## config.mk

```make
export PLATFORM = ihp-sg13g2
export DESIGN_NAME = mem_arbiter
export DESIGN_NICKNAME = d
export VERILOG_FILES = /design/src/rtl/mem_arb_pkg.sv /design/src/rtl/mem_arb_select.sv /design/src/rtl/mem_arbiter.sv
export SDC_FILE = /design/constraint.sdc
export NUM_CORES = 1
export LEC_CHECK = 0
export BUFFER_PORTS_ARGS = -buffer_cell sg13g2_buf_2
export CAP_MARGIN = 20
export CORE_ASPECT_RATIO = 1.4
export CORE_MARGIN = 35
export CORE_UTILIZATION = 30
export DETAILED_ROUTE_END_ITERATION = 8
export MAX_ROUTING_LAYER = Metal4
export PLACE_DENSITY_LB_ADDON = 0.05
export SKIP_CTS_REPAIR_TIMING = 1
export SLEW_MARGIN = 15
export SYNTH_ARGS = -nofsm -noshare
export SYNTH_HDL_FRONTEND = slang
export SYNTH_SLANG_ARGS = --single-unit
```

## constraint.sdc

```tcl
create_clock -name clk -period 1.5 [get_ports clk]
set_clock_uncertainty 0.2 [all_clocks]
set_input_delay 0.3 -clock clk [delete_from_list [all_inputs] [get_ports clk]]
set_output_delay 0.3 -clock clk [all_outputs]
set_load 0.02 [all_outputs]
```

## src/rtl/mem_arb_pkg.sv

```systemverilog
// Shared types and constants for the memory arbiter slice.
package mem_arb_pkg;

    typedef enum logic [1:0] {
        IDLE  = 2'd0,
        ISSUE = 2'd1,
        BUSY  = 2'd2
    } arbState_t;

    localparam int unsigned DATA_W    = 32;
    localparam int unsigned SIZE_W    = 2;
    localparam int unsigned NUM_PORTS = 2;

    localparam logic [SIZE_W-1:0] SIZE_BYTE = 2'b00;
    localparam logic [SIZE_W-1:0] SIZE_HALF = 2'b01;
    localparam logic [SIZE_W-1:0] SIZE_WORD = 2'b10;

    localparam int unsigned PORT_IF = 0;
    localparam int unsigned PORT_LS = 1;

    // Half needs bit 0 clear, word needs bits 1:0 clear; bytes are always aligned.
    function automatic logic isMisaligned(input logic [SIZE_W-1:0] size, input logic [1:0] addrLo);
        case (size)
            SIZE_HALF: return addrLo[0];
            SIZE_WORD: return (addrLo != 2'b00);
            default:   return 1'b0;
        endcase
    endfunction

endpackage

```

## src/rtl/mem_arb_select.sv

```systemverilog
// Two-port winner select; MEM_ARB_ROUND_ROBIN_EN builds a last-winner pointer,
// otherwise ls always wins over if.
module mem_arb_select
    import mem_arb_pkg::*;
(
    input  logic                 clk,
    input  logic                 reset,
    input  logic [NUM_PORTS-1:0] req,
    input  logic                 take,
    output logic [NUM_PORTS-1:0] gnt_c
);

`ifdef MEM_ARB_ROUND_ROBIN_EN
    // Set when ls won the last grant; cleared on reset so ls is favoured first.
    logic lastLs;

    always_ff @(posedge clk) begin
        if (reset) begin
            lastLs <= 1'b0;
        end else if (take) begin
            lastLs <= gnt_c[PORT_LS];
        end
    end

    always_comb begin
        gnt_c = '0;
        if (req[PORT_LS] && (!req[PORT_IF] || !lastLs)) begin
            gnt_c[PORT_LS] = 1'b1;
        end else if (req[PORT_IF]) begin
            gnt_c[PORT_IF] = 1'b1;
        end
    end
`else
    logic unusedFixed;
    assign unusedFixed = clk ^ reset ^ take;

    always_comb begin
        gnt_c = '0;
        if (req[PORT_LS]) begin
            gnt_c[PORT_LS] = 1'b1;
        end else if (req[PORT_IF]) begin
            gnt_c[PORT_IF] = 1'b1;
        end
    end
`endif

endmodule

```

## src/rtl/mem_arbiter.sv

```systemverilog
// Arbitrates fetch (if) and load/store (ls) ports onto one memory, one access at a time.
// Optional MEM_ARB_ROUND_ROBIN_EN selects round-robin instead of ls-first priority.
module mem_arbiter
    import mem_arb_pkg::*;
(
    input  logic              clk,
    input  logic              reset,
    input  logic              ifReq,
    input  logic [DATA_W-1:0] ifAddr,
    output logic              ifGnt,
    output logic              ifDone,
    output logic [DATA_W-1:0] ifRData,
    input  logic              lsReq,
    input  logic              lsWrite,
    input  logic [SIZE_W-1:0] lsSize,
    input  logic              lsSign,
    input  logic [DATA_W-1:0] lsAddr,
    input  logic [DATA_W-1:0] lsWData,
    output logic              lsGnt,
    output logic              lsDone,
    output logic              lsErr,
    output logic [DATA_W-1:0] lsRData,
    input  logic              memReady,
    input  logic              dataReady,
    input  logic [DATA_W-1:0] memRData,
    output logic              memExecute,
    output logic              memWrite,
    output logic [SIZE_W-1:0] memSize,
    output logic              memSign,
    output logic [DATA_W-1:0] memAddress,
    output logic [DATA_W-1:0] memWData
);

    arbState_t state, stateNxt;
    logic curLs, curLsNxt;
    logic errPend, errPendNxt;
    logic ifGntNxt, ifDoneNxt, lsGntNxt, lsDoneNxt, lsErrNxt;
    logic [DATA_W-1:0] ifRDataNxt, lsRDataNxt;
    logic memExecuteNxt, memWriteNxt, memSignNxt;
    logic [SIZE_W-1:0] memSizeNxt;
    logic [DATA_W-1:0] memAddressNxt, memWDataNxt;

    logic [NUM_PORTS-1:0] req, gntSel;
    logic take;

    // Completion is signalled by memReady alone; dataReady is not needed.
    logic unusedDataReady;
    assign unusedDataReady = dataReady;

    always_comb begin
        req          = '0;
        req[PORT_IF] = ifReq;
        req[PORT_LS] = lsReq;
    end

    // errPend blocks re-granting ls while its error grant is still visible.
    assign take = (state == IDLE) && memReady && !errPend && (ifReq || lsReq);

    mem_arb_select uSelect (
        .clk   (clk),
        .reset (reset),
        .req   (req),
        .take  (take),
        .gnt_c (gntSel)
    );

    always_comb begin
        stateNxt      = state;
        curLsNxt      = curLs;
        errPendNxt    = 1'b0;
        ifGntNxt      = 1'b0;
        ifDoneNxt     = 1'b0;
        lsGntNxt      = 1'b0;
        lsDoneNxt     = 1'b0;
        lsErrNxt      = 1'b0;
        ifRDataNxt    = ifRData;
        lsRDataNxt    = lsRData;
        memExecuteNxt = memExecute;
        memWriteNxt   = memWrite;
        memSizeNxt    = memSize;
        memSignNxt    = memSign;
        memAddressNxt = memAddress;
        memWDataNxt   = memWData;

        if (errPend) begin
            lsDoneNxt = 1'b1;
            lsErrNxt  = 1'b1;
        end

        case (state)
            IDLE: begin
                if (take) begin
                    if (gntSel[PORT_LS]) begin
                        lsGntNxt = 1'b1;
                        if (isMisaligned(lsSize, lsAddr[1:0])) begin
                            errPendNxt = 1'b1;
                        end else begin
                            curLsNxt      = 1'b1;
                            memExecuteNxt = 1'b1;
                            memWriteNxt   = lsWrite;
                            memSizeNxt    = lsSize;
                            memSignNxt    = lsSign;
                            memAddressNxt = lsAddr;
                            memWDataNxt   = lsWData;
                            stateNxt      = ISSUE;
                        end
                    end else begin
                        ifGntNxt      = 1'b1;
                        curLsNxt      = 1'b0;
                        memExecuteNxt = 1'b1;
                        memWriteNxt   = 1'b0;
                        memSizeNxt    = SIZE_WORD;
                        memSignNxt    = 1'b0;
                        memAddressNxt = ifAddr;
                        memWDataNxt   = '0;
                        stateNxt      = ISSUE;
                    end
                end
            end
            ISSUE: begin
                // Memory may still show ready while restarting; wait for it to drop.
                if (!memReady) begin
                    memExecuteNxt = 1'b0;
                    stateNxt      = BUSY;
                end
            end
            BUSY: begin
                if (memReady) begin
                    if (curLs) begin
                        lsDoneNxt = 1'b1;
                        if (!memWrite) begin
                            lsRDataNxt = memRData;
                        end
                    end else begin
                        ifDoneNxt  = 1'b1;
                        ifRDataNxt = memRData;
                    end
                    stateNxt = IDLE;
                end
            end
            default: stateNxt = IDLE;
        endcase
    end

    always_ff @(posedge clk) begin
        if (reset) begin
            state      <= IDLE;
            curLs      <= 1'b0;
            errPend    <= 1'b0;
            ifGnt      <= 1'b0;
            ifDone     <= 1'b0;
            lsGnt      <= 1'b0;
            lsDone     <= 1'b0;
            lsErr      <= 1'b0;
            ifRData    <= '0;
            lsRData    <= '0;
            memExecute <= 1'b0;
            memWrite   <= 1'b0;
            memSize    <= '0;
            memSign    <= 1'b0;
            memAddress <= '0;
            memWData   <= '0;
        end else begin
            state      <= stateNxt;
            curLs      <= curLsNxt;
            errPend    <= errPendNxt;
            ifGnt      <= ifGntNxt;
            ifDone     <= ifDoneNxt;
            lsGnt      <= lsGntNxt;
            lsDone     <= lsDoneNxt;
            lsErr      <= lsErrNxt;
            ifRData    <= ifRDataNxt;
            lsRData    <= lsRDataNxt;
            memExecute <= memExecuteNxt;
            memWrite   <= memWriteNxt;
            memSize    <= memSizeNxt;
            memSign    <= memSignNxt;
            memAddress <= memAddressNxt;
            memWData   <= memWDataNxt;
        end
    end

endmodule
```

==> results.txt, run 1 <==
CP startpoint kind: flop
Worst skew pair latency: 0.37 ns
Post-synthesis mux area share: 4.645%
Placer Congestion: 0.7370
Metal2 Use GR: 14.64%
Htree depth: 5
Place WS: -0.08881 ns
Antenna cells: 0
Syn Inst Count: 721
Drt first pass iters: 4
Status: finished, violations left
Reg2reg end: ifRData[23]
Worst Tran Pin Value: 0.2336 ns
Pins Over Slew Limit: 0
Hpwl dp: 31720 um
Area Growth Syn to Fin: 55.08%
Metal4 Use GR: 0%
Compound-gate portion of the synthesized area: 14.53%
GRT overflow: 0
Cells after DPL: 1190
Simple-Gate Fraction of Synth Area: 17.29%
# Taps: 0
Worst-path clk slew: 0.03 ns
Synthesized flop and latch total: 142
Netlist cell types: 30
Failing checks: max-fanout violations
Top area cells in the synthesized netlist: dfrbpq_1, nand2_1, a21oi_1, mux2_1, a221oi_1
Max-fanout violation count: 1
Initial Util: 30.46%
Final period util: 90.41%
Share of layout cells above drive strength 1: 29.78%
Levels on crit path: 8
First-pass GRT wire length: 54940 um
Critical path cell sequence: nand3b_1 > buf_4 > buf_1 > nand2b_1 > buf_4 > buf_1 > nand2_1 > a21oi_1
Area leader, netlist: dfrbpq_1
Antenna-violating nets left: 0
WP data required: 1.54 ns
IO Port Bufs: 274
Fmax: 737.4 MHz
Final hold violations: 0
Post-route insts no fill: 1323
Die Height: 311.5 um
Worst Path Max Fanout: 7
RSZ-0062 raised after global routing: no
IO Pins: 276
Vias per inst: 5.069
GR Util Metal3: 12.22%
Crit Path Class: flop to flop
Crit path largest cell delay: 0.24 ns
Die Wd: 242.5 um
Largest net degree at the start of global routing: 17
Core ar.: 41040 um2
Synthesized area: 12500 um2
Area share of the largest cell type after synthesis: 55.65%
Filler cell count: 2492
Root Driver: buf_8
Post-synthesis sequential area ratio: 55.65%
Yosys warns: 1
Busiest layer in global routing: Metal2
Leak Pwr: 1478 nW
Clk buf depth: 3
Die footprint: 75560 um2
Min setup slack post-route: 0.1439 ns
Nets: 1449
Num CTS Buffers: 49
Std-Cell Rows: 63
Relative slew slack: 90.69%
Main combinational cell family by area after synthesis: simple AND/OR/NAND/NOR gates
Worst setup startpoint: state[0]
CTS tree: done
Worst r2r src: state[0]
Maximum vdd drop: 16610 uV
Reg2Reg Depth: 8
Initial DRC Count: 279
Vias: 6706
WL/cell: 29.97 um
WP data arrival: 1.40 ns
Tmin final: 1.356 ns
Slowest CP cell: dfrbpq_1
Antenna violations before repair: 0
Final hold slack: 0.04428 ns
Pwr/cell area: 568.4 nW/um2
Crit. End Element: flop
Top delay family on crit path: buffers and inverters
Worst reg2reg setup slack: 0.14 ns
Final setup fails: 0
Worst min-delay path category: input pin to flop
Clk sink count: 142
Synthesized area per cell: 17.34 um2
Worst path bufs/invs: 4
Post-synthesis xor/xnor area fraction: 0.2322%
Ys flop type: dfrbpq_1
All-layer global routing usage: 9.195%
Total Wirelength: 39650 um
Vias in the first global route: 7117
MaxCap Viol Count: 0
Critical path endpoint: ifRData[23]
Remaining DRCs: 0
==> synthesized netlist by cell type (3+ instances only) <==
library cell,number
buf_1,32
mux2_1,32
a22oi_1,35
buf_2,28
nand4_1,35
inv_1,38
nor2b_1,4
a21oi_1,99
nor2_1,38
buf_4,3
nor3_1,5
dfrbpq_1,142
and2_1,33
nand2_1,131
a221oi_1,35
buf_8,9
nand2b_1,4
==> stage by stage <==
step | utilization [%] | power [W] | cell area, um2 | TNS, ns
after CTS | 44.48 | 0.01102 | 18250 | 0
after global routing | 47.24 | 0.01141 | 19390 | 0
after floorplan | - | 0.005871 | 13520 | 0
after detailed placement | 40.63 | 0.006351 | 16670 | -3.475
after global placement | 40.63 | 0.006350 | 16670 | -2.836
final | 47.24 | 0.01102 | 19390 | 0
==> cells in the final DEF, fill, tap and decap left out, drive strengths merged <==
cell and instances:
nand2b 4, xnor2 1, nand4 35, a221oi 35, xor2 1, nand2 131
nor2b 5, and2 33, mux2 32, nand3 2, a22oi 35, and3 1
nor4 1, buf 451, inv 52, nor2 40, tiehi 142, a21oi 99
nor3 6, nand3b 2, or2 2, dlygate4sd3 68, a21o 1, o21ai 2
dfrbpq 142
==> final cells by class <==
class / instances / area [um2] / area share, %
Clock buffer: 49 / 1504 / 7.759
Clock inverter: 14 / 76.20 / 0.3931
Inverter: 38 / 206.8 / 1.067
Multi-Input combinational cell: 468 / 4589 / 23.67
Sequential cell: 142 / 6956 / 35.88
Tie cell: 142 / 1031 / 5.316
Timing Repair Buffer: 470 / 5024 / 25.91
==> cells by family (layout without fill, tap and decap cells) <==
| kind of cell | Yosys count | after routing |
|---|---|---|
| and+or+nand+nor | 262 | 262 |
| AOI/OAI and AO/OA | 172 | 172 |
| DFF | 142 | 142 |
| buffers and inverters | 110 | 571 |
| muxes | 32 | 32 |
| xor gates and xnor gates | 2 | 2 |
| other | 1 | 142 |
==> worst reg2reg max path: cells and delay by family, from the launching register on <==
kind / cells / stage delay (ns)
AND/OR/NAND/NOR: 3 / 0.26
AO/OA/AOI/OAI: 1 / 0.07
flip-flops: 1 / 0.24
buffers and inverters: 4 / 0.45
==> worst min path at each step <==
| stage | from | endpoint | cells after the start |
|---|---|---|---|
| finish | ifAddr[0] | memAddress[0] | 4 |
| global route | lsAddr[20] | memAddress[20] | 4 |
| CTS | memRData[17] | ifRData[17] | 3 |
| detailed placement | lsRData[22] | lsRData[22] | 2 |
| global placement | lsRData[30] | lsRData[30] | 2 |
| floorplan | errPend | lsErr | 1 |
==> flip-flops by register name (all words and copies together), names as in the netlist, 2 cells and up <==
| signal | count |
|---|---|
| ifRData | 32 |
| lsRData | 32 |
| memAddress | 32 |
| memWData | 32 |
| memSize | 2 |
| state | 2 |
==> routing by layer <==
metal   routed length, um  part of all wire [%]
Metal2              19710                    50
Metal5                  0                     0
Metal4                223                  0.56
Metal3              19720                    50
==> where the power goes <==
| group | switching [W] | total (W) | internal [W] |
|---|---|---|---|
| combinational | 0.000532 | 0.00105 | 0.000518 |
| sequential | 0.0000497 | 0.00537 | 0.00532 |
| clock | 0.00141 | 0.00460 | 0.00319 |
No activity file was read; power rests on OpenSTA's default activity.
==> run 2: changes to the inputs <==
Settings changed: REMOVE_ABC_BUFFERS set to 1.
==> results.txt, run 2 (synthesized netlist as in run 1, its figures left out) <==
Status: finished, violations left
Failing checks: max-fanout violations
Clk buf depth: 3
MaxCap Viol Count: 0
Vias per inst: 5.001
Total Wirelength: 38820 um
Die footprint: 75560 um2
GRT overflow: 0
WL Metal4: 252 um
Share of layout cells above drive strength 1: 29.96%
Maximum vdd drop: 10180 uV
Initial DRC Count: 218
Fmax: 743.5 MHz
Antenna-violating nets left: 0
Worst reg2reg setup slack: 0.16 ns
Pwr/cell area: 565.8 nW/um2
Worst r2r src: state[1]
Area of the multi-input gates: 4589 um2
CTS tree: done
Worst Min Path Start: lsReq
Htree depth: 5
Tmin final: 1.345 ns
Max-fanout violation count: 1
WP data required: 1.54 ns
Worst Hold Depth: 4
First-pass GRT wire length: 54400 um
Placer Congestion: 0.7288
Final setup fails: 0
Nets: 1451
Reg2Reg Depth: 6
Largest net degree at the start of global routing: 17
RSZ-0062 raised after global routing: no
Area Growth Syn to Fin: 56.07%
Worst skew pair latency: 0.37 ns
All-layer global routing usage: 9.082%
WP data arrival: 1.38 ns
Antenna violations before repair: 0
Root Driver: buf_8
Vias in the first global route: 7025
Final period util: 89.66%
Hpwl dp: 31850 um
WL/cell: 29.30 um
Worst Tran Pin Value: 0.1961 ns
Remaining DRCs: 0
Final hold slack: 0.03523 ns
Most frequent cells in the layout: buf_2, dfrbpq_1, tiehi
Reg area: 6956 um2
Initial Util: 30.46%
Num CTS Buffers: 49
Metal3 WL post-DR: 18590 um
Worst setup startpoint: state[1]
Commonest non-fill, non-tap cell in the layout: buf_2
Antenna cells: 0
Worst min-delay path category: input pin to flop
Drt first pass iters: 6
Relative slew slack: 92.18%
# Taps: 0
Pins Over Slew Limit: 0
IO Port Bufs: 274
Core ar.: 41040 um2
Die Wd: 242.5 um
Worst Path Max Fanout: 8
Final hold violations: 0
IO Pins: 276
CP startpoint kind: flop
Metal2 Routed Length: 19980 um
Setup TNS: 0 ns
Vias: 6626
Leak Pwr: 1467 nW
Worst-path clk slew: 0.03 ns
Filler cell count: 2510
Std-Cell Rows: 63
Crit. End Element: flop
Die Height: 311.5 um
Clk sink count: 142
Crit Path Class: flop to flop
## run 2: cell types whose count changed in the layout (fill, tap and decap cells not counted), sizes merged
cell	change
buf	+2
## run 2: final cells by class
type	instances	area share (%)
Multi-Input combinational cell	468	23.52
Clock inverter	14	0.3906
Inverter	38	1.060
Sequential cell	142	35.66
Timing Repair Buffer	472	26.38
Tie cell	142	5.282
Clock buffer	49	7.710
## run 2: worst max-delay path, cell delays in order (launching register included)
cell,delay (ns)
dfrbpq_1,0.26
nand3b_1,0.21
nor3_2,0.13
buf_8,0.13
buf_2,0.13
nand2_1,0.07
a21oi_1,0.07
## run 2: path summary, 6_finish.rpt
kind	to
max	lsRData[18]
min	lsGnt
max reg2reg	lsRData[18]
min reg2reg	ifRData[9]
## run 2: per-stage QoR
step                total power, W  util, %  instance area [um2]  worst slack, ns  cells
floorplan                 0.005766        -                12780           -1.145    790
global placement          0.006368    40.93                16800         -0.04789   1193
detailed placement        0.006365    40.93                16800         -0.08199   1193
CTS                        0.01103    44.78                18380          0.04545   1256
global route               0.01142    47.54                19510         0.007956   1325
finish                     0.01104    47.54                19510           0.1550   1325
## run 2: layer usage
metal	GRT usage (%)	vias up	share of wire (%)
Metal1	-	3666	-
Metal2	15.12	2925	51
Metal3	11.53	35	48
Metal4	0	0	0.65
Metal5	-	-	0
## run 2: where the power goes
group          internal, W  switching (W)
clock network      0.00319        0.00143
logic             0.000538       0.000521
registers          0.00531      0.0000496
total              0.00904        0.00200
==> run 3: changes to the inputs <==
Settings changed: CORE_ASPECT_RATIO 1.4 to 0.6.
==> results.txt, run 3 (synthesized netlist as in run 1, its figures left out) <==
Largest net degree at the start of global routing: 17
Total Wirelength: 39170 um
Post-route insts no fill: 1330
Critical path cell sequence: nor2_2 > and3_2 > buf_8 > buf_2 > buf_2 > nand4_1 > a21oi_1
Final hold slack: 0.04234 ns
Die Height: 228.1 um
Worst Min Path Start: lsAddr[8]
IO Pins: 276
Maximum vdd drop: 10070 uV
Vias in the first global route: 7143
Clk buf depth: 3
Setup TNS: 0 ns
Fin area: 19460 um2
Hpwl dp: 31930 um
Vias per inst: 5.097
Worst-path clk slew: 0.03 ns
WP data arrival: 1.42 ns
Num CTS Buffers: 49
Failing checks: max-fanout violations
Antenna cells: 0
Final setup fails: 0
CP startpoint kind: flop
Leak Pwr: 1455 nW
CTS tree: done
Worst Path Max Fanout: 8
Reg2reg end: memWData[25]
Final hold violations: 0
Crit Path Class: flop to flop
Final period util: 91.39%
Vias: 6779
GRT overflow: 0
Slowest CP cell: dfrbpq_1
Drt first pass iters: 4
Min setup slack post-route: 0.1291 ns
Worst Hold Depth: 4
Top delay family on crit path: simple AND/OR/NAND/NOR gates
Nets: 1456
Root Driver: buf_8
Commonest non-fill, non-tap cell in the layout: buf_2
MaxCap Viol Count: 0
Hold EP: memAddress[8]
Pwr/cell area: 567.0 nW/um2
RSZ-0062 raised after global routing: no
Area Growth Syn to Fin: 55.65%
Die footprint: 76090 um2
Reg2Reg Depth: 7
WL/cell: 29.45 um
Clk sink count: 142
IO Port Bufs: 274
Std-Cell Rows: 41
Worst Tran Pin Value: 0.1867 ns
Crit path top cell by count: buf_2
Pins Over Slew Limit: 0
Antenna violations before repair: 0
Crit. End Element: flop
Most frequent cells in the layout: buf_2, dfrbpq_1, tiehi
Antenna-violating nets left: 0
WP data required: 1.55 ns
Worst setup startpoint: state[1]
Dpl cell area: 16750 um2
Worst skew pair latency: 0.37 ns
Worst min-delay path category: input pin to flop
Worst reg2reg setup slack: 0.13 ns
Crit path largest cell delay: 0.24 ns
Relative slew slack: 92.55%
Fmax: 729.4 MHz
First-pass GRT wire length: 54810 um
Remaining DRCs: 0
Htree depth: 5
All-layer global routing usage: 8.977%
# Taps: 0
Initial DRC Count: 202
Worst path bufs/invs: 3
Max-fanout violation count: 1
Share of layout cells above drive strength 1: 30.15%
Status: finished, violations left
Worst r2r src: state[1]
Tmin final: 1.371 ns
Place WS: -0.1400 ns
Die Wd: 333.5 um
Core ar.: 40770 um2
Placer Congestion: 0.7162
Initial Util: 30.67%
Cells after DPL: 1198
[run 3: where the power goes]
group	internal (W)	total, W	switching, W
Combinational	0.000522	0.00105	0.000529
Clock	0.00319	0.00462	0.00143
Sequential	0.00532	0.00537	0.0000499
Total	0.00903	0.0110	0.00201
[run 3: per-layer routing]
layer / track usage (%) / vias up / wire [um]
Metal5: - / - / 0
Metal4: 0 / 0 / 500
Metal3: 11.06 / 64 / 17630
Metal2: 15.31 / 3035 / 21040
Metal1: - / 3680 / -
[run 3: worst max path at each step]
stage | to | slack, ns | cells past startpoint
3_5_place_dp | memWData[6] | -0.14 | 8
3_3_place_gp | memWData[3] | -0.03 | 8
6_report | memWData[25] | 0.13 | 7
2_1_floorplan | memAddress[0] | -1.14 | 4
4_1_cts | memWData[6] | 0.03 | 7
5_1_grt | memWData[19] | 0.02 | 7
[run 3: final cells by class]
type / instances / area, um2
fillers: 2481 / 21310
repair buffers: 477 / 5089
tie cells: 142 / 1031
clock inverters: 14 / 76.20
multi-input cells: 468 / 4594
inverters: 38 / 206.8
clock buffers: 49 / 1504
flip-flops and latches: 142 / 6956
[run 3: tightest hold or removal path: cells and delay by family]
family / cells / cell delay (ns)
AOI/OAI and AO/OA: 1 / 0.07
buffers and inverters: 1 / 0.05
muxes: 1 / 0.09
and+or+nand+nor: 1 / 0.03
[run 3: through the flow]
step | power (W) | utilization, %
global placement | 0.006354 | 41.06
finish | 0.01103 | 47.73
CTS | 0.01101 | 44.98
global route | 0.01142 | 47.73
detailed placement | 0.006355 | 41.10
floorplan | 0.005766 | -
